===== src/rtl/sensor_init_seq.sv =====
// sensor_init_seq: walks a register-write table in an external synchronous ROM.
// It issues each write to the shared I2C master, retries NACKed or timed-out
// writes, and inserts programmable delays for 8'hFF entries. It reports the
// outcome on init_done or on init_err/err_index.
//
// I2C handshake: i2c_req is a one-cycle request. i2c_reg_addr/i2c_wr_data are
// stable from i2c_req until the matching i2c_done pulse. i2c_nack only has
// meaning in the cycle i2c_done is high, and i2c_done is ignored outside
// WAIT_ACK.
module sensor_init_seq #(
    parameter int NUM_ENTRIES = 64,
    parameter int ROM_AW      = 6,
    parameter int DELAY_UNIT  = 50000,
    parameter int MAX_RETRY   = 3,
    parameter int ACK_TIMEOUT = 100000
) (
    input  logic              clk,
    input  logic              reset,
    input  logic              init_start,
    output logic              init_done,
    output logic              init_err,
    output logic              busy,
    output logic [ROM_AW-1:0] rom_addr,
    input  logic [15:0]       rom_data,
    output logic              i2c_req,
    output logic [7:0]        i2c_reg_addr,
    output logic [7:0]        i2c_wr_data,
    input  logic              i2c_done,
    input  logic              i2c_nack,
    output logic [ROM_AW-1:0] err_index
);

    localparam int TW = $clog2(ACK_TIMEOUT + 1);
    localparam int DW = $clog2(255 * DELAY_UNIT + 1);
    // At least one bit, so that MAX_RETRY=0 still gives a legal counter.
    localparam int RW = $clog2(MAX_RETRY + 2);

    localparam logic [ROM_AW-1:0] LAST_IDX  = ROM_AW'(NUM_ENTRIES - 1);
    localparam logic [TW-1:0]     TO_LAST   = TW'(ACK_TIMEOUT - 1);
    localparam logic [RW-1:0]     RETRY_LIM = RW'(MAX_RETRY);
    localparam logic [DW-1:0]     DU        = DW'(DELAY_UNIT);

    typedef enum logic [3:0] {
        IDLE     = 4'd0,
        FETCH    = 4'd1,
        LATCH    = 4'd2,
        DECODE   = 4'd3,
        ISSUE    = 4'd4,
        WAIT_ACK = 4'd5,
        DELAY    = 4'd6,
        NEXT     = 4'd7,
        DONE     = 4'd8,
        ERROR    = 4'd9
    } state_t;

    state_t            state, state_next;
    logic [ROM_AW-1:0] index, index_next;
    logic [15:0]       entry, entry_next;
    logic [RW-1:0]     retry, retry_next;
    logic [DW-1:0]     delay_cnt, delay_next;
    logic [TW-1:0]     to_cnt, to_next;
    logic [ROM_AW-1:0] err_q, err_next;

    // State and datapath registers; reset wins over everything.
    always_ff @(posedge clk) begin
        if (reset) begin
            state     <= IDLE;
            index     <= '0;
            entry     <= '0;
            retry     <= '0;
            delay_cnt <= '0;
            to_cnt    <= '0;
            err_q     <= '0;
        end else begin
            state     <= state_next;
            index     <= index_next;
            entry     <= entry_next;
            retry     <= retry_next;
            delay_cnt <= delay_next;
            to_cnt    <= to_next;
            err_q     <= err_next;
        end
    end

    // Next-state and datapath update; every register holds by default.
    always_comb begin
        state_next = state;
        index_next = index;
        entry_next = entry;
        retry_next = retry;
        delay_next = delay_cnt;
        to_next    = to_cnt;
        err_next   = err_q;
        case (state)
            IDLE, DONE, ERROR: begin
                if (init_start) begin
                    state_next = FETCH;
                    index_next = '0;
                    err_next   = '0;
                end
            end
            FETCH: state_next = LATCH;
            LATCH: begin
                entry_next = rom_data;
                state_next = DECODE;
            end
            DECODE: begin
                if (entry[15:8] == 8'hFF) begin
                    if (entry[7:0] == 8'h00) begin
                        state_next = NEXT;
                    end else begin
                        delay_next = DW'(entry[7:0]) * DU;
                        state_next = DELAY;
                    end
                end else begin
                    retry_next = '0;
                    state_next = ISSUE;
                end
            end
            ISSUE: begin
                // The request cycle counts as the first elapsed cycle. The
                // timeout then fires ACK_TIMEOUT cycles after i2c_req.
                to_next    = TW'(1);
                state_next = WAIT_ACK;
            end
            WAIT_ACK: begin
                if (i2c_done && !i2c_nack) begin
                    state_next = NEXT;
                end else if (i2c_done || (to_cnt >= TO_LAST)) begin
                    if (retry < RETRY_LIM) begin
                        retry_next = retry + 1'b1;
                        state_next = ISSUE;
                    end else begin
                        err_next   = index;
                        state_next = ERROR;
                    end
                end else begin
                    to_next = to_cnt + 1'b1;
                end
            end
            DELAY: begin
                delay_next = delay_cnt - 1'b1;
                if (delay_cnt == DW'(1)) begin
                    state_next = NEXT;
                end
            end
            NEXT: begin
                if (index == LAST_IDX) begin
                    state_next = DONE;
                end else begin
                    index_next = index + 1'b1;
                    state_next = FETCH;
                end
            end
            default: state_next = IDLE;
        endcase
    end

    // Outputs are decoded from registered state. i2c_req is additionally
    // gated by reset so that an abort drops the request in the same cycle.
    assign busy         = !((state == IDLE) || (state == DONE) || (state == ERROR));
    assign init_done    = (state == DONE);
    assign init_err     = (state == ERROR);
    assign rom_addr     = index;
    assign i2c_req      = (state == ISSUE) && !reset;
    assign i2c_reg_addr = entry[15:8];
    assign i2c_wr_data  = entry[7:0];
    assign err_index    = err_q;

endmodule


===== config.mk =====
export PLATFORM = ihp-sg13g2
export DESIGN_NAME = sensor_init_seq
export DESIGN_NICKNAME = d
export VERILOG_FILES = /design/src/rtl/sensor_init_seq.sv
export SDC_FILE = /design/constraint.sdc
export NUM_CORES = 1
export LEC_CHECK = 0
export ABC_AREA = 1
export BUFFER_PORTS_ARGS = -buffer_cell sg13g2_buf_2
export CORE_MARGIN = 25
export CORE_UTILIZATION = 35
export DETAILED_ROUTE_END_ITERATION = 16
export PLACE_DENSITY_LB_ADDON = 0.08
export SETUP_SLACK_MARGIN = 0.2
export SLEW_MARGIN = 20
export SYNTH_ARGS = -nofsm -noshare
export SYNTH_HDL_FRONTEND = slang
export SYNTH_SLANG_ARGS = --single-unit

===== constraint.sdc =====
create_clock -name clk -period 1.8 [get_ports clk]
set_input_delay 0.36 -clock clk [delete_from_list [all_inputs] [get_ports clk]]
set_output_delay 0.36 -clock clk [all_outputs]
set_load 0.005 [all_outputs]

===== ihp-sg13g2_excerpts/config.mk =====
# Excerpt of ihp-sg13g2/config.mk
# The design's config.mk overrides what is set with ?=.
export DONT_USE_CELLS += \
sg13g2_lgcp_1 \
sg13g2_sighold \
sg13g2_slgcp_1 \
sg13g2_dfrbp_2
export MIN_ROUTING_LAYER    ?= Metal2
export MAX_ROUTING_LAYER    ?= Metal5

===== ihp-sg13g2_excerpts/tech.lef =====
# Excerpt of ihp-sg13g2/lef/sg13g2_tech.lef
LAYER Metal1
  TYPE ROUTING ;
  DIRECTION HORIZONTAL ;
  PITCH 0.42 ;
  WIDTH 0.16 ;
END Metal1
LAYER Metal2
  TYPE ROUTING ;
  DIRECTION VERTICAL ;
  PITCH 0.48 ;
  WIDTH 0.20 ;
END Metal2
LAYER Metal3
  TYPE ROUTING ;
  DIRECTION HORIZONTAL ;
  PITCH 0.42 ;
  WIDTH 0.20 ;
END Metal3
LAYER Metal4
  TYPE ROUTING ;
  DIRECTION VERTICAL ;
  PITCH 0.48 ;
  WIDTH 0.20 ;
END Metal4
LAYER Metal5
  TYPE ROUTING ;
  DIRECTION HORIZONTAL ;
  PITCH 0.42 ;
  WIDTH 0.20 ;
END Metal5
# Excerpt of ihp-sg13g2/lef/sg13g2_stdcell.lef
SITE CoreSite
  CLASS CORE ;
  SIZE 0.48 BY 3.78 ;
END CoreSite

===== ihp-sg13g2_excerpts/setRC.tcl =====
# Excerpt of ihp-sg13g2/setRC.tcl
# kohm/um and pF/um, for estimates until the routed wires are extracted.
set_layer_rc -layer Metal2 -resistance 2.53519E-03 -capacitance 1.69121E-04
set_layer_rc -layer Metal3 -resistance 1.54329E-03 -capacitance 1.82832E-04
set_layer_rc -layer Metal4 -resistance 6.31424E-04 -capacitance 1.66454E-04
set_layer_rc -layer Metal5 -resistance 6.84051E-04 -capacitance 8.57431E-05
set_wire_rc -signal -resistance 2.07259E-03 -capacitance 1.73072E-04
set_wire_rc -clock -resistance 2.48603E-03 -capacitance 1.44812E-04

===== ihp-sg13g2_excerpts/cells.lib =====
/* Parts of the Liberty data used for synthesis and timing (excerpt, values as in the source).
   Cells: for some kinds of gate, the type with the most total area after synthesis of run 1. Some
   cells of the worst setup path after layout of run 1 are included. Some of that path's arcs have
   their delay table, in full. Further tables are examples, with their first few index points only.
   Everything else is left out. */
/* ihp-sg13g2/lib/sg13g2_stdcell_typ_1p20V_25C.lib */
library (sg13g2_stdcell_typ_1p20V_25C) {
  delay_model : table_lookup;
  capacitive_load_unit (1,pf);
  leakage_power_unit : "1pW";
  time_unit : "1ns";
  voltage_unit : "1V";
  input_threshold_pct_fall : 50;
  input_threshold_pct_rise : 50;
  nom_temperature : 25;
  nom_voltage : 1.2;
  output_threshold_pct_fall : 50;
  output_threshold_pct_rise : 50;
  slew_lower_threshold_pct_fall : 20;
  slew_lower_threshold_pct_rise : 20;
  slew_upper_threshold_pct_fall : 80;
  slew_upper_threshold_pct_rise : 80;
  operating_conditions (sg13g2_stdcell_typ_1p20V_25C) {
    process : 1;
    temperature : 25;
    voltage : 1.2;
  }
  power_lut_template (POWER_7x7ds1) {
    variable_1 : input_transition_time;
    variable_2 : total_output_net_capacitance;
  }
  lu_table_template (TIMING_DELAY_7x7ds1) {
    variable_1 : input_net_transition;
    variable_2 : total_output_net_capacitance;
  }
  power_lut_template (passive_POWER_7x1ds1) {
    variable_1 : input_transition_time;
  }
  cell (sg13g2_a21oi_1) {
    area : 9.072;
    cell_leakage_power : 114.477;
    pin (Y) {
      direction : "output";
      function : "!((A1*A2)+B1)";
    }
    pin (A1) {
      direction : "input";
      capacitance : 0.00301392;
    }
    pin (A2) {
      direction : "input";
      capacitance : 0.00304949;
    }
    pin (B1) {
      direction : "input";
      capacitance : 0.00287829;
    }
  }
  cell (sg13g2_buf_2) {
    area : 9.072;
    pin (X) {
      direction : "output";
      function : "A";
      timing () {
        related_pin : "A";
        timing_sense : positive_unate;
        timing_type : combinational;
        cell_rise (TIMING_DELAY_7x7ds1) {
          index_1 ("0.0186, 0.0966, 0.174, 0.3294, 0.6408, 1.263, 2.5074");
          index_2 ("0.001, 0.0468, 0.078, 0.1296, 0.216, 0.36, 0.6");
          values ( \
            "0.0560683, 0.126202, 0.169967, 0.241918, 0.362315, 0.562233, 0.895548", \
            "0.0935084, 0.164723, 0.20844, 0.280341, 0.400506, 0.601202, 0.934418", \
            "0.117733, 0.190429, 0.234213, 0.306203, 0.42641, 0.626761, 0.960431", \
            "0.152792, 0.229717, 0.272788, 0.344359, 0.46425, 0.664215, 0.997503", \
            "0.200937, 0.287749, 0.330368, 0.401223, 0.520785, 0.719891, 1.05289", \
            "0.26609, 0.368462, 0.411913, 0.48229, 0.601108, 0.800279, 1.13212", \
            "0.354724, 0.48041, 0.528316, 0.600564, 0.719995, 0.917843, 1.24889" \
          );
        }
      }
    }
    pin (A) {
      direction : "input";
      capacitance : 0.00261926;
    }
  }
  cell (sg13g2_dfrbpq_1) {
    area : 48.9888;
    cell_leakage_power : 510.516;
    pin (Q) {
      direction : "output";
      function : "IQ";
    }
    pin (CLK) {
      direction : "input";
      capacitance : 0.00276968;
      internal_power () {
        rise_power (passive_POWER_7x1ds1) {
          index_1 ("0.0186, 0.0966, 0.174");
          values ( \
            "0.0110468, 0.0106605, 0.0106869" \
          );
        }
      }
    }
    pin (D) {
      direction : "input";
      capacitance : 0.00141962;
    }
    pin (RESET_B) {
      direction : "input";
      capacitance : 0.00508666;
    }
    ff (IQ,IQN) {
      clear : "RESET_B'";
      clocked_on : "CLK";
      next_state : "D";
    }
  }
  cell (sg13g2_dfrbpq_2) {
    area : 50.8032;
    pin (Q) {
      direction : "output";
      function : "IQ";
      timing () {
        related_pin : "CLK";
        timing_sense : non_unate;
        timing_type : rising_edge;
        cell_fall (TIMING_DELAY_7x7ds1) {
          index_1 ("0.0186, 0.0966, 0.174, 0.3294, 0.6408, 1.263, 2.5074");
          index_2 ("0.001, 0.0468, 0.078, 0.1296, 0.216, 0.36, 0.6");
          values ( \
            "0.166796, 0.229169, 0.264228, 0.321604, 0.417295, 0.576601, 0.841756", \
            "0.204373, 0.266674, 0.301771, 0.359087, 0.454836, 0.614001, 0.879566", \
            "0.229688, 0.291984, 0.327085, 0.384473, 0.480137, 0.639458, 0.904642", \
            "0.266348, 0.328652, 0.363775, 0.42114, 0.516847, 0.676008, 0.941281", \
            "0.317347, 0.379652, 0.414753, 0.472102, 0.567793, 0.727, 0.992259", \
            "0.386113, 0.448498, 0.483598, 0.540978, 0.636648, 0.795895, 1.06114", \
            "0.47277, 0.535037, 0.570129, 0.627507, 0.723248, 0.882508, 1.14765" \
          );
        }
      }
    }
    pin (CLK) {
      direction : "input";
      capacitance : 0.00277906;
    }
    pin (D) {
      direction : "input";
      capacitance : 0.00142328;
    }
    pin (RESET_B) {
      direction : "input";
      capacitance : 0.00513072;
    }
    ff (IQ,IQN) {
      clear : "RESET_B'";
      clocked_on : "CLK";
      next_state : "D";
    }
  }
  cell (sg13g2_nand2_1) {
    area : 7.2576;
    cell_leakage_power : 81.2456;
    pin (Y) {
      direction : "output";
      function : "!(A*B)";
      internal_power () {
        related_pin : "B";
        rise_power (POWER_7x7ds1) {
          index_1 ("0.0186, 0.0966, 0.174");
          index_2 ("0.001, 0.0234");
          values ( \
            "0.00191815, 0.00206323", \
            "0.00176814, 0.00192937", \
            "0.00188254, 0.00186873" \
          );
        }
      }
    }
    pin (A) {
      direction : "input";
      capacitance : 0.00288593;
    }
    pin (B) {
      direction : "input";
      capacitance : 0.00297812;
    }
  }
  cell (sg13g2_nand4_1) {
    area : 10.8864;
    pin (Y) {
      direction : "output";
      function : "!(A*B*C*D)";
      timing () {
        related_pin : "A";
        timing_sense : negative_unate;
        timing_type : combinational;
        cell_fall (TIMING_DELAY_7x7ds1) {
          index_1 ("0.0186, 0.0966, 0.174, 0.3294, 0.6408, 1.263, 2.5074");
          index_2 ("0.001, 0.0234, 0.039, 0.0648, 0.108, 0.18, 0.3");
          values ( \
            "0.0571422, 0.23621, 0.358715, 0.560983, 0.899797, 1.46363, 2.40448", \
            "0.0832838, 0.269501, 0.392465, 0.595222, 0.934148, 1.49842, 2.43911", \
            "0.101703, 0.302745, 0.426483, 0.629321, 0.968394, 1.53301, 2.47339", \
            "0.128065, 0.362824, 0.492718, 0.69756, 1.03638, 1.60097, 2.54196", \
            "0.166688, 0.458366, 0.607765, 0.829731, 1.17673, 1.74079, 2.68016", \
            "0.222943, 0.598115, 0.783269, 1.04512, 1.43144, 2.02012, 2.9652", \
            "0.306275, 0.798252, 1.03454, 1.36326, 1.83016, 2.50546, 3.51282" \
          );
        }
      }
    }
    pin (A) {
      direction : "input";
      capacitance : 0.00287103;
    }
    pin (B) {
      direction : "input";
      capacitance : 0.00301034;
    }
    pin (C) {
      direction : "input";
      capacitance : 0.00302907;
    }
    pin (D) {
      direction : "input";
      capacitance : 0.00299934;
    }
  }
  cell (sg13g2_nor2_1) {
    area : 7.2576;
    cell_leakage_power : 82.9235;
    pin (Y) {
      direction : "output";
      function : "!(A+B)";
    }
    pin (A) {
      direction : "input";
      capacitance : 0.00304068;
    }
    pin (B) {
      direction : "input";
      capacitance : 0.00291906;
    }
  }
}

* Yosys cells after proc, flatten, opt, wreduce, memory -nomap -nowiden
Cells that the tools add are included.
** Word-level totals
- Register bits after elaboration :: 76
- Input port bits :: 21
- Word-level logic and storage cells :: 87
** Cells by class
- $add $sub $neg :: 4
- $mul :: 1
- Magnitude comparators :: 2
- Eq/ne operators :: 24
- Mux-type cells :: 27
- Reduce and logical (&&, ||, !) cells :: 22
** Operator list (count)
- 24-bit two-way mux :: 2
- 24-bit case mux with 2 select lines :: 1
- 17-bit two-way mux :: 2
- 17-bit case mux with 2 select lines :: 1
- 4-bit case mux with 8 select lines :: 1
- 6-bit two-way mux :: 5
- 4-bit two-way mux :: 7
- 24-bit by 1-bit equality test with 1-bit output, second input constant :: 1
- 6-bit case mux with 2 select lines :: 2
- 24-bit by 1-bit subtractor with 24-bit output, second input constant :: 1
- 2-bit != test, second input constant :: 11
- 8-bit by 12-bit multiplier with 20-bit output, second input constant :: 1
- 17-bit by 1-bit adder with 17-bit output, second input constant :: 1
- 17-bit greater-or-equal comparator, second input constant :: 1
- 4-bit by 3-bit equality test with 1-bit output, second input constant :: 4
- 3-bit two-way mux :: 4
- 3-bit AND reduction :: 4
- 5-bit AND reduction :: 2
- 2-bit nonzero test :: 5
- 4-bit by 2-bit equality test with 1-bit output, second input constant :: 2
- 4-bit equality test, second input constant :: 2
- 8-bit equality test, second input constant :: 1
- 8-bit logical NOT :: 1
- 6-bit by 1-bit adder with 6-bit output, second input constant :: 1
- other kinds (12) :: 17

* Logic depth before layout (Yosys ltp)
Gate-level depths: netlist of run 1.
- Word-level depth :: 5
- Depth in mapped cells :: 24
- Mapped depth without buffers :: 23

* Worst setup path after synthesis of run 1
OpenSTA, ideal clock, no wires.
- Path type :: register to register
- Start point :: reg delay_cnt[0]
- End point :: reg delay_cnt[22]
- Data arrival time :: 1663 ps
- Data required time :: 1677 ps
- Path slack :: 14 ps
- Cell stages (with the launch flop) :: 23
- Buffers on the path :: 0
- Cell sequence :: dfrbpq_1 nor2_2 nand3_1 nor2_2 inv_2 nor2_2 nand2_2 nor2_2 nand2b_2 nor2_2 nand2_2 nor2_2 inv_2 nor2_2 inv_2 nor2_2 inv_2 nor2_2 nand3b_1 nand2_1 nand2_2 a21oi_2 a21oi_2
** On the way
- Longest elaborated chain between the ends :: 2
** Ends and longest elaborated chain
- start, declared :: RTL line 60 : logic [DW-1:0] delay_cnt, delay_next;
- start signal, assigned :: RTL line 79 : delay_cnt <= delay_next;
- 24-bit by 1-bit subtractor with 24-bit output :: RTL line 142 : delay_next = delay_cnt - 1'b1;
- 24-bit case mux with 2 select lines :: RTL line 94 : case (state)
No other way between the ends.
A chain may end at the register's enable or synchronous reset.

* Final worst setup path of run 1
- Start point :: reg delay_cnt[1]
- End point :: reg delay_cnt[6]
Same word-level chain as after synthesis.

* Cells and area after synthesis of run 1, for the excerpt's cell types
** Cells by type
- dfrbpq_1 :: count 76, total area 3723.1 um2
- nand2_1 :: count 143, total area 1037.8 um2
- a21oi_1 :: count 102, total area 925.3 um2
- nor2_1 :: count 91, total area 660.4 um2
- buf_2 :: count 4, total area 36.3 um2
- nand4_1 :: count 3, total area 32.7 um2
- other types (25) :: count 411, total area 3703.0 um2
- all cells :: count 830, total area 10118.7 um2

* Slew, load and delay along the final worst setup path of run 1
Loads are pin plus wire capacitance. Wire resistance can move a delay away from a plain table lookup.
** Launch
- Path type :: register to register
- Clock arrival at the launching flip-flop :: 0.2963 ns
** Arcs
- dfrbpq_2 :: arc CLK -> Q, transitions rise -> fall, wire delay to the input 0.0000 ns, input transition 0.0277 ns, load 0.0095 pF, arc delay 0.1827 ns
- nor2_2 :: arc A -> Y, transitions fall -> rise, wire delay to the input 0.0001 ns, input transition 0.0284 ns, load 0.0098 pF, arc delay 0.0691 ns
- nand3_1 :: arc A -> Y, transitions rise -> fall, wire delay to the input 0.0001 ns, input transition 0.0577 ns, load 0.0152 pF, arc delay 0.1469 ns
- nor2_2 :: arc A -> Y, transitions fall -> rise, wire delay to the input 0.0003 ns, input transition 0.1473 ns, load 0.0127 pF, arc delay 0.1133 ns
- buf_1 :: arc A -> X, transitions rise -> rise, wire delay to the input 0.0001 ns, input transition 0.0796 ns, load 0.0048 pF, arc delay 0.0869 ns
- buf_2 :: arc A -> X, transitions rise -> rise, wire delay to the input 0.0000 ns, input transition 0.0311 ns, load 0.0083 pF, arc delay 0.0732 ns
- buf_2 :: arc A -> X, transitions rise -> rise, wire delay to the input 0.0001 ns, input transition 0.0287 ns, load 0.0031 pF, arc delay 0.0641 ns
- buf_2 :: arc A -> X, transitions rise -> rise, wire delay to the input 0.0000 ns, input transition 0.0192 ns, load 0.0055 pF, arc delay 0.0632 ns
- buf_2 :: arc A -> X, transitions rise -> rise, wire delay to the input 0.0000 ns, input transition 0.0231 ns, load 0.0045 pF, arc delay 0.0636 ns
- buf_2 :: arc A -> X, transitions rise -> rise, wire delay to the input 0.0000 ns, input transition 0.0215 ns, load 0.0060 pF, arc delay 0.0651 ns
- buf_2 :: arc A -> X, transitions rise -> rise, wire delay to the input 0.0001 ns, input transition 0.0241 ns, load 0.0101 pF, arc delay 0.0726 ns
- buf_2 :: arc A -> X, transitions rise -> rise, wire delay to the input 0.0002 ns, input transition 0.0316 ns, load 0.0069 pF, arc delay 0.0714 ns
- buf_1 :: arc A -> X, transitions rise -> rise, wire delay to the input 0.0001 ns, input transition 0.0263 ns, load 0.0041 pF, arc delay 0.0622 ns
- buf_1 :: arc A -> X, transitions rise -> rise, wire delay to the input 0.0000 ns, input transition 0.0267 ns, load 0.0042 pF, arc delay 0.0624 ns
- buf_1 :: arc A -> X, transitions rise -> rise, wire delay to the input 0.0000 ns, input transition 0.0268 ns, load 0.0104 pF, arc delay 0.0808 ns
- buf_1 :: arc A -> X, transitions rise -> rise, wire delay to the input 0.0002 ns, input transition 0.0510 ns, load 0.0081 pF, arc delay 0.0843 ns
- buf_1 :: arc A -> X, transitions rise -> rise, wire delay to the input 0.0001 ns, input transition 0.0424 ns, load 0.0028 pF, arc delay 0.0652 ns
- buf_1 :: arc A -> X, transitions rise -> rise, wire delay to the input 0.0000 ns, input transition 0.0225 ns, load 0.0042 pF, arc delay 0.0608 ns
- buf_2 :: arc A -> X, transitions rise -> rise, wire delay to the input 0.0000 ns, input transition 0.0270 ns, load 0.0100 pF, arc delay 0.0739 ns
- nand4_1 :: arc A -> Y, transitions rise -> fall, wire delay to the input 0.0001 ns, input transition 0.0317 ns, load 0.0036 pF, arc delay 0.0824 ns
- o21ai_1 :: arc B1 -> Y, transitions fall -> rise, wire delay to the input 0.0000 ns, input transition 0.0900 ns, load 0.0036 pF, arc delay 0.0592 ns
- a221oi_1 :: arc A2 -> Y, transitions rise -> fall, wire delay to the input 0.0000 ns, input transition 0.0806 ns, load 0.0037 pF, arc delay 0.0941 ns
** At the end point
- Data arrival time :: 2.0954 ns
- Data required time :: 1.9645 ns
- Path slack :: -0.1308 ns

==> results of run 1 <==
[cell type report]
type                       count  area, um2
multi-input combinational    611       6133
sequential                    76       3743
clock inverter                 4      21.77
inverter                     115      693.1
clock buffer                  28      829.2
timing repair buffer         283       2379
tie                           76      551.6
fill                        1788      13830
[worst max path at each step]
stage	from	endpoint	depth (start not counted)	slack [ps]
2_1_floorplan	delay_cnt[0]	delay_cnt[22]	22	30
3_3_place_gp	entry[2]	delay_cnt[21]	16	-20
3_5_place_dp	entry[7]	delay_cnt[21]	17	-50
4_1_cts	entry[7]	delay_cnt[21]	20	7
5_1_grt	delay_cnt[1]	delay_cnt[6]	21	-220
6_report	delay_cnt[1]	delay_cnt[6]	21	-130
[what timing repair did]
action / CTS / global route
setup buffers: 50 / 37
pin swaps: 26 / 76
gates cloned: 0 / 0
resized for setup: 35 / 153
endpoints found under the setup margin: 33 / 52
[stage by stage]
| step | setup WS [ps] | cell area (um2) |
|---|---|---|
| 2_1_floorplan | 29.91 | 10800 |
| 4_1_cts | 7.474 | 13440 |
| 3_5_place_dp | -50.44 | 12070 |
| 5_1_grt | -222.5 | 14350 |
| 6_report | -130.8 | 14350 |
| 3_3_place_gp | -16.75 | 12070 |
[routing by layer]
metal	wire (um)	part of all wire, %
Metal5	0	0
Metal2	12770	55
Metal4	514	2.2
Metal3	9936	43
[power breakdown]
| group | total [mW] | switching [mW] | internal [mW] |
|---|---|---|---|
| clock network | 2.02 | 0.610 | 1.40 |
| logic | 4.43 | 2.48 | 1.95 |
| registers | 2.81 | 0.145 | 2.67 |
| total | 9.26 | 3.24 | 6.02 |
[kinds of logic after synthesis]
group | Yosys count | synth area share [%]
AO/OA/AOI/OAI | 173 | 15.94
AND/OR/NAND/NOR | 398 | 32.47
flip-flops | 76 | 36.79
other | 1 | 0.07172
XOR/XNOR | 40 | 5.738
buffers and inverters | 142 | 8.984
[placed cells by master, fill, tap and decap left out, drive strengths merged, types with 4 or more instances in the layout]
master,synthesis,final
nor2,101,101
a22oi,6,6
dfrbpq,76,76
buf,27,311
nand3b,6,6
a21oi,104,104
tiehi,1,76
nor4,10,10
inv,115,119
nor3,40,40
o21ai,59,59
nand3,47,47
xor2,12,12
nand2b,16,16
and2,7,7
nand2,150,150
xnor2,28,28
nor2b,15,15
a221oi,4,4
[sequential cells by signal, summed over array words and instances (netlist names)]
| name | count |
|---|---|
| entry | 16 |
| err_index | 6 |
| state | 4 |
| rom_addr | 6 |
| retry | 3 |
| delay_cnt | 24 |
| to_cnt | 17 |
[synth_stat cells, types with 10 or more instances]
cell type / n / area (um2)
a21oi_1: 102 / 925.3
nor3_1: 39 / 353.8
buf_1: 17 / 123.4
nor2b_1: 15 / 136.1
o21ai_1: 59 / 535.2
xnor2_1: 28 / 406.4
nand3_1: 47 / 426.4
dfrbpq_1: 76 / 3723
inv_1: 107 / 582.4
nor4_1: 10 / 108.9
xor2_1: 12 / 174.2
nand2_1: 143 / 1038
nor2_2: 10 / 108.9
nor2_1: 91 / 660.4
nand2b_1: 15 / 136.1
[worst min-delay path, cell delays in order]
cell and delay (ps):
buf_2 60, o21ai_1 80, a21oi_1 30
==> flow_summary.ini, run 1 <==
[grt]
metal2_usage_pct = 15.47
grt-busiest-layer = Metal2
grt_pass1_wl_um = 35960
grt_max_degree = 17
grtUsagemetal4_pct = 0
first_global_vias = 6149
grt_util_metal3_pct = 10.36
antenna_found_initial = 0
track_usage_pct = 6.326
grt.overflow.total = 0

[placed_design]
gp_congestion = 0.5217
numPortBuffers = 52
dpl.cell_count = 1074
dp_hpwl_um = 17610

[critical_path]
crit_family = buffers and inverters
startpoint_type = flip-flop
required_ps = 1960
rr_startpoint = delay_cnt[1]
critical_path_buf_inv_count = 15
arrival_ps = 2100
crit_top_cell = buf_2
crit_chain = nor2_2 -> nand3_1 -> nor2_2 -> buf_1 -> buf_2 -> buf_2 -> buf_2 -> buf_2 -> buf_2 -> buf_2 -> buf_2 -> buf_1 -> buf_1 -> buf_1 -> buf_1 -> buf_1 -> buf_1 -> buf_2 -> nand4_1 -> o21ai_1 -> a221oi_1
crit_slowest_cell = dfrbpq_2
ff2ff_setup_slack_ps = -130
r2r-end = delay_cnt[6]
reg2reg_depth = 21
critPathMaxStageDelay_ps = 180
critPathMaxFanout = 2
worstSetupPathType = flip-flop to flip-flop
cp-end-kind = flip-flop

[power]
p_total_mw = 9.258
p_per_area_mw_per_mm2 = 645.2
leakage_nw = 922.3
ir_drop_mv = 20.62

[floorplanning]
core_area_mm2 = 0.02818
std_cell_rows = 44
tapCellCount = 0
initial_utilization_pct = 35.91
die_w_um = 220.0
dieArea_mm2 = 0.04841
die_height_um = 220.0
ioPinCount = 53

[drt]
via_per_inst = 5.124
drt_iter0_drc = 271
drc = 0
routed_wl_um = 23220
routedWlPerCell_um = 19.46
dr_total_vias = 6113
ant_nets = 0
dr.pass1.iters = 4

[synthesis]
ys_seq_elements = 76
avgSynthCellArea_um2 = 12.19
synthCells = 830
synth_cell_types = 31
yosys_warnings = 1
netlist_area_mm2 = 0.01012
synth_ff_type = dfrbpq_1
yosysSeqAreaShare_pct = 36.79

[flow_run]
cap_violations = 0

[clock_network]
cts-root-buf = buf_8
numCtsBuffers = 17
clk_pin_slew_ps = 30
cts_num_sinks = 76
cts_tree = built
holdBufCountCts = 0
clk_path_buf_depth = 2
clk_latency_ps = 300
htree_levels = 4

[layout]
nNetsFinal = 1201
instances_no_fill = 1193
area_growth_syn_to_layout_pct = 41.81
final_core_util_pct = 50.92
num_antenna_cells = 0
drive_above_1_share_pct = 26.66

[sta]
finalHoldViolCount = 0
setup_tns_ps = -464.0
finalCritPeriodShare_pct = 107.3
setup_viol = 9
rsz0062_at_grt = true
fin_skew_ps = 5.365
whs_ps = 265.5
maxSlewViolCount = 0
slew_headroom_pct = 83.50
tightest_slew_ps = 413.8
setup_slack_ps = -130.8
fmax_ghz = 0.5179
fin_crit_ps = 1931
drv_fanout = 1

[worst_hold_path]
hold_path_class = primary input to flip-flop
hold_end = entry[13]
hold_start = rom_data[13]
worstHoldPathCells = 3

[outcome]
status = complete, but fails checks
failed_checks = max-fanout violations, negative setup slack
Note: power is estimated with default switching activity, not from simulation.
==> inputs of run 2 (changes only) <==
REMOVE_ABC_BUFFERS = 1   (was not set)
==> flow_summary.ini, run 2 (synthesis gave the netlist of run 1 again) <==
[outcome]
status = complete, but fails checks
failed_checks = max-fanout violations, negative setup slack

[placed_design]
dp_hpwl_um = 17380
place_worst_setup_slack_ps = -135.8
numPortBuffers = 52
gp_congestion = 0.4991

[sta]
tightest_slew_ps = 415.6
fin_skew_ps = 5.909
whs_ps = 265.2
fmax_ghz = 0.5167
setup_tns_ps = -947.0
fin_crit_ps = 1935
drv_fanout = 1
setup_viol = 12
finalCritPeriodShare_pct = 107.5
rsz0062_at_grt = true
maxSlewViolCount = 0
slew_headroom_pct = 83.42
setup_slack_ps = -135.4
finalHoldViolCount = 0

[drt]
drt_iter0_drc = 194
dr_total_vias = 6506
drc = 0
wl_metal3_um = 10660
dr.pass1.iters = 4
topRoutingLayerUsed = Metal5
routed_wl_um = 23830
wl_metal4_um = 1065
wl_metal2_um = 12070
routedWlPerCell_um = 18.82
ant_nets = 0
via_per_inst = 5.139

[grt]
grt_max_degree = 17
first_global_vias = 6520
grt.overflow.total = 0
track_usage_pct = 6.493
antenna_found_initial = 0
grt_pass1_wl_um = 37010

[layout]
nNetsFinal = 1285
multiInputGateArea_mm2 = 0.006167
num_antenna_cells = 0
nFillCells = 1743
drive_above_1_share_pct = 26.38
largest_register = delay_cnt
register_area_mm2 = 0.003738
largest_register_ffs = 24
area_growth_syn_to_layout_pct = 47.86
final_common_cell = buf_1
layout_common_cells = 257 x buf_1, 94 x buf_2, 90 x inv_1, 86 x nand2_1, 82 x a21oi_1
top_regs = delay_cnt x24, to_cnt x17, entry x16

[critical_path]
cp-end-kind = flip-flop
arrival_ps = 2100
critPathMaxFanout = 5
startpoint_type = flip-flop
required_ps = 1970
worstSetupPathType = flip-flop to flip-flop

[floorplanning]
initial_utilization_pct = 35.91
die_height_um = 220.0
std_cell_rows = 44
die_w_um = 220.0
dieArea_mm2 = 0.04841
tapCellCount = 0
ioPinCount = 53
core_area_mm2 = 0.02818

[clock_network]
clk_pin_slew_ps = 30
htree_levels = 4
holdBufCountCts = 0
numCtsBuffers = 17
clk_path_buf_depth = 2
clk_latency_ps = 300
cts-root-buf = buf_8
cts_num_sinks = 76
cts_tree = built

[power]
p_per_area_mw_per_mm2 = 632.9
switching_power_mw = 3.312
ir_drop_mv = 22.78
leakage_nw = 898.8
seqPwrFrac_pct = 29.8
switching_share_pct = 34.98
clkPwrFrac_pct = 20.3
power_frac_comb_pct = 49.9
internal_power_mw = 6.156

[worst_hold_path]
hold_path_class = primary input to flip-flop

[flow_run]
cap_violations = 0
run 2: power by group through the flow:
stage               sequential (mW)  clock (mW)  combinational [mW]
finish                         2.82        1.92                4.73
global route                   2.85        2.04                5.29
CTS                            2.82        1.97                4.09
detailed placement             2.82           0                3.67
global placement               2.82           0                3.67
floorplan                      2.83           0                2.24
run 2: path summary, 6_finish.rpt:
check / startpoint / endpoint / slack [ps] / cells past startpoint
worst max-delay path: entry[7] / delay_cnt[23] / -140 / 23
worst min-delay path: reset / delay_cnt[2] / 270 / 2
worst max register to register: entry[7] / delay_cnt[23] / -140 / 23
worst min register to register: retry[2] / retry[2] / 290 / 1
run 2: worst max-delay path, stage by stage (launching register included):
cell and delay, ps:
dfrbpq_2 210, nand2_2 60, buf_2 80, buf_2 70
buf_2 70, buf_1 70, buf_1 80, buf_1 70
buf_1 70, buf_1 60, buf_1 70, buf_2 80
buf_1 70, buf_1 70, buf_1 70, buf_1 70
buf_1 70, buf_2 80, buf_8 70, nand3_1 80
a21oi_2 90, o21ai_1 70, nand3_1 40, a21oi_1 50
run 2: area by class of cell:
type	count	share of cell area [%]
multi-input combinational	611	41.22
sequential	76	24.98
timing repair buffer	367	20.33
clock buffer	17	5.009
inverter	115	4.633
tie	76	3.687
clock inverter	4	0.1455
run 2: per-stage QoR:
step | cell area (um2) | total power, mW | util [%] | cells
detailed placement | 12250 | 6.494 | 43.47 | 1115
finish | 14960 | 9.469 | 53.09 | 1266
CTS | 13980 | 8.881 | 49.60 | 1226
global placement | 12250 | 6.492 | 43.47 | 1115
global route | 14960 | 10.17 | 53.09 | 1266
floorplan | 10400 | 5.067 | - | 878
run 2: routing by layer:
layer | up-vias | GRT usage, %
Metal5 | - | 0
Metal4 | 2 | 0.2640
Metal3 | 147 | 11.18
Metal2 | 2803 | 14.91
Metal1 | 3554 | -
run 2: timing repair:
item	4_1_cts	5_1_grt
pin swaps	38	82
setup endpoints to repair	32	51
setup buffers	90	40
gates resized for setup	80	165
==> inputs of run 3 (changes only) <==
CORE_UTILIZATION = 25   (was 35)
==> flow_summary.ini, run 3 (synthesis gave the netlist of run 1 again) <==
[outcome]
status = complete, but fails checks
failed_checks = max-fanout violations, negative setup slack

[floorplanning]
ioPinCount = 53
tapCellCount = 0
core_area_mm2 = 0.03944
die_w_um = 251.2
std_cell_rows = 52
die_height_um = 251.2
dieArea_mm2 = 0.06309
initial_utilization_pct = 25.66

[layout]
num_antenna_cells = 0
area_growth_syn_to_layout_pct = 46.23
drive_above_1_share_pct = 21.94
instances_no_fill = 1267
nNetsFinal = 1286
top_regs = delay_cnt x24, to_cnt x17, entry x16
largest_register_ffs = 24
layout_common_cells = 283 x buf_1, 106 x nand2_1, 98 x inv_1, 80 x a21oi_1
final_common_cell = buf_1
largest_register = delay_cnt

[sta]
finalHoldViolCount = 0
drv_fanout = 1
maxSlewViolCount = 0
fin_skew_ps = 17.36
rsz0062_at_grt = true
setup_slack_ps = -277.6
tightest_slew_ps = 368.8
slew_headroom_pct = 85.29
fmax_ghz = 0.4813
fin_crit_ps = 2078
finalCritPeriodShare_pct = 115.4
setup_viol = 17

[drt]
dr.pass1.iters = 4
ant_nets = 0
via_per_inst = 5.087
routedWlPerCell_um = 20.26
wl_metal2_um = 13350
drc = 0
wl_metal4_um = 500
wl_metal3_um = 11830
dr_total_vias = 6445
routed_wl_um = 25680
drt_iter0_drc = 240

[critical_path]
critPathMaxFanout = 3
worstSetupPathType = flip-flop to flip-flop
arrival_ps = 2270
required_ps = 1990
cp-end-kind = flip-flop
startpoint_type = flip-flop

[worst_hold_path]
hold_path_class = primary input to flip-flop

[clock_network]
clk_path_buf_depth = 2
clk_latency_ps = 310
clk_pin_slew_ps = 30
cts_tree = built
numCtsBuffers = 17
htree_levels = 4
cts-root-buf = buf_8
holdBufCountCts = 0
cts_num_sinks = 76

[grt]
grt-busiest-layer = Metal2
first_global_vias = 6728
grt_pass1_wl_um = 40190
antenna_found_initial = 0
grt.overflow.total = 0
track_usage_pct = 5.467
grt_util_metal3_pct = 9.444
metal2_usage_pct = 12.67
grt_max_degree = 17
grtUsagemetal4_pct = 0.06202

[placed_design]
numPortBuffers = 52
dp_hpwl_um = 19570
dpl.cell_count = 1120
gp_congestion = 0.4850

[power]
p_per_area_mw_per_mm2 = 639.7
ir_drop_mv = 8.808
leakage_nw = 1584
p_total_mw = 9.465

[flow_run]
cap_violations = 0
## run 3: critical path: stages, from the launching register on
cell and delay, ps:
dfrbpq_2 180, nor2_2 60, buf_1 70, buf_1 70, buf_1 60, buf_1 60
buf_1 60, buf_1 70, buf_1 70, buf_1 70, buf_1 60, buf_1 70
buf_1 70, buf_1 70, buf_1 70, buf_1 60, buf_1 70, buf_1 70
buf_1 70, buf_1 60, buf_1 60, buf_1 70, buf_2 80, nand3_1 120
nand2b_1 110, and3_1 80
## run 3: worst paths after layout
path                       end  slack [ps]    startpoint  cells past startpoint
setup reg to reg  delay_cnt[3]        -280  delay_cnt[1]                     25
hold reg to reg       retry[2]         280      retry[2]                      1
hold / removal       entry[12]         270  rom_data[12]                      3
setup / recovery  delay_cnt[3]        -280  delay_cnt[1]                     25
## run 3: layout make-up
cell class	instances	area, um2
clock buffer	17	749.3
clock inverter	4	21.77
fill	2728	24640
inverter	115	678.6
multi-input combinational	611	6069
sequential	76	3745
tie	76	551.6
timing repair buffer	368	2981
## run 3: what timing repair did
item                                    CTS  global route
setup buffers                            89            37
resized for setup                        81            99
pin swaps                                39            47
endpoints found under the setup margin   38            56
endpoints found under the hold margin     0             0
## run 3: metal layers
| metal | part of all wire [%] | up-vias |
|---|---|---|
| Metal1 | - | 3553 |
| Metal3 | 46 | 101 |
| Metal5 | 0 | - |
| Metal2 | 52 | 2791 |
| Metal4 | 1.9 | 0 |
## run 3: power by group
| group | internal [mW] | switching (mW) |
|---|---|---|
| Sequential | 2.67 | 0.149 |
| Combinational | 2.09 | 2.62 |
| Clock | 1.34 | 0.605 |
## run 3: stage by stage
step	hold slack (ps)	TNS, ps	setup slack (ps)	cell area [um2]	util [%]
detailed placement	278.9	-1234	-157.4	12330	31.26
global route	251.5	-5508	-378.7	14800	37.52
global placement	278.7	-1208	-205.0	12330	31.26
floorplan	264.2	-6923	-466.3	10400	-
finish	267.8	-2336	-277.6	14800	37.52
CTS	232.3	-476.9	-69.81	14040	35.60
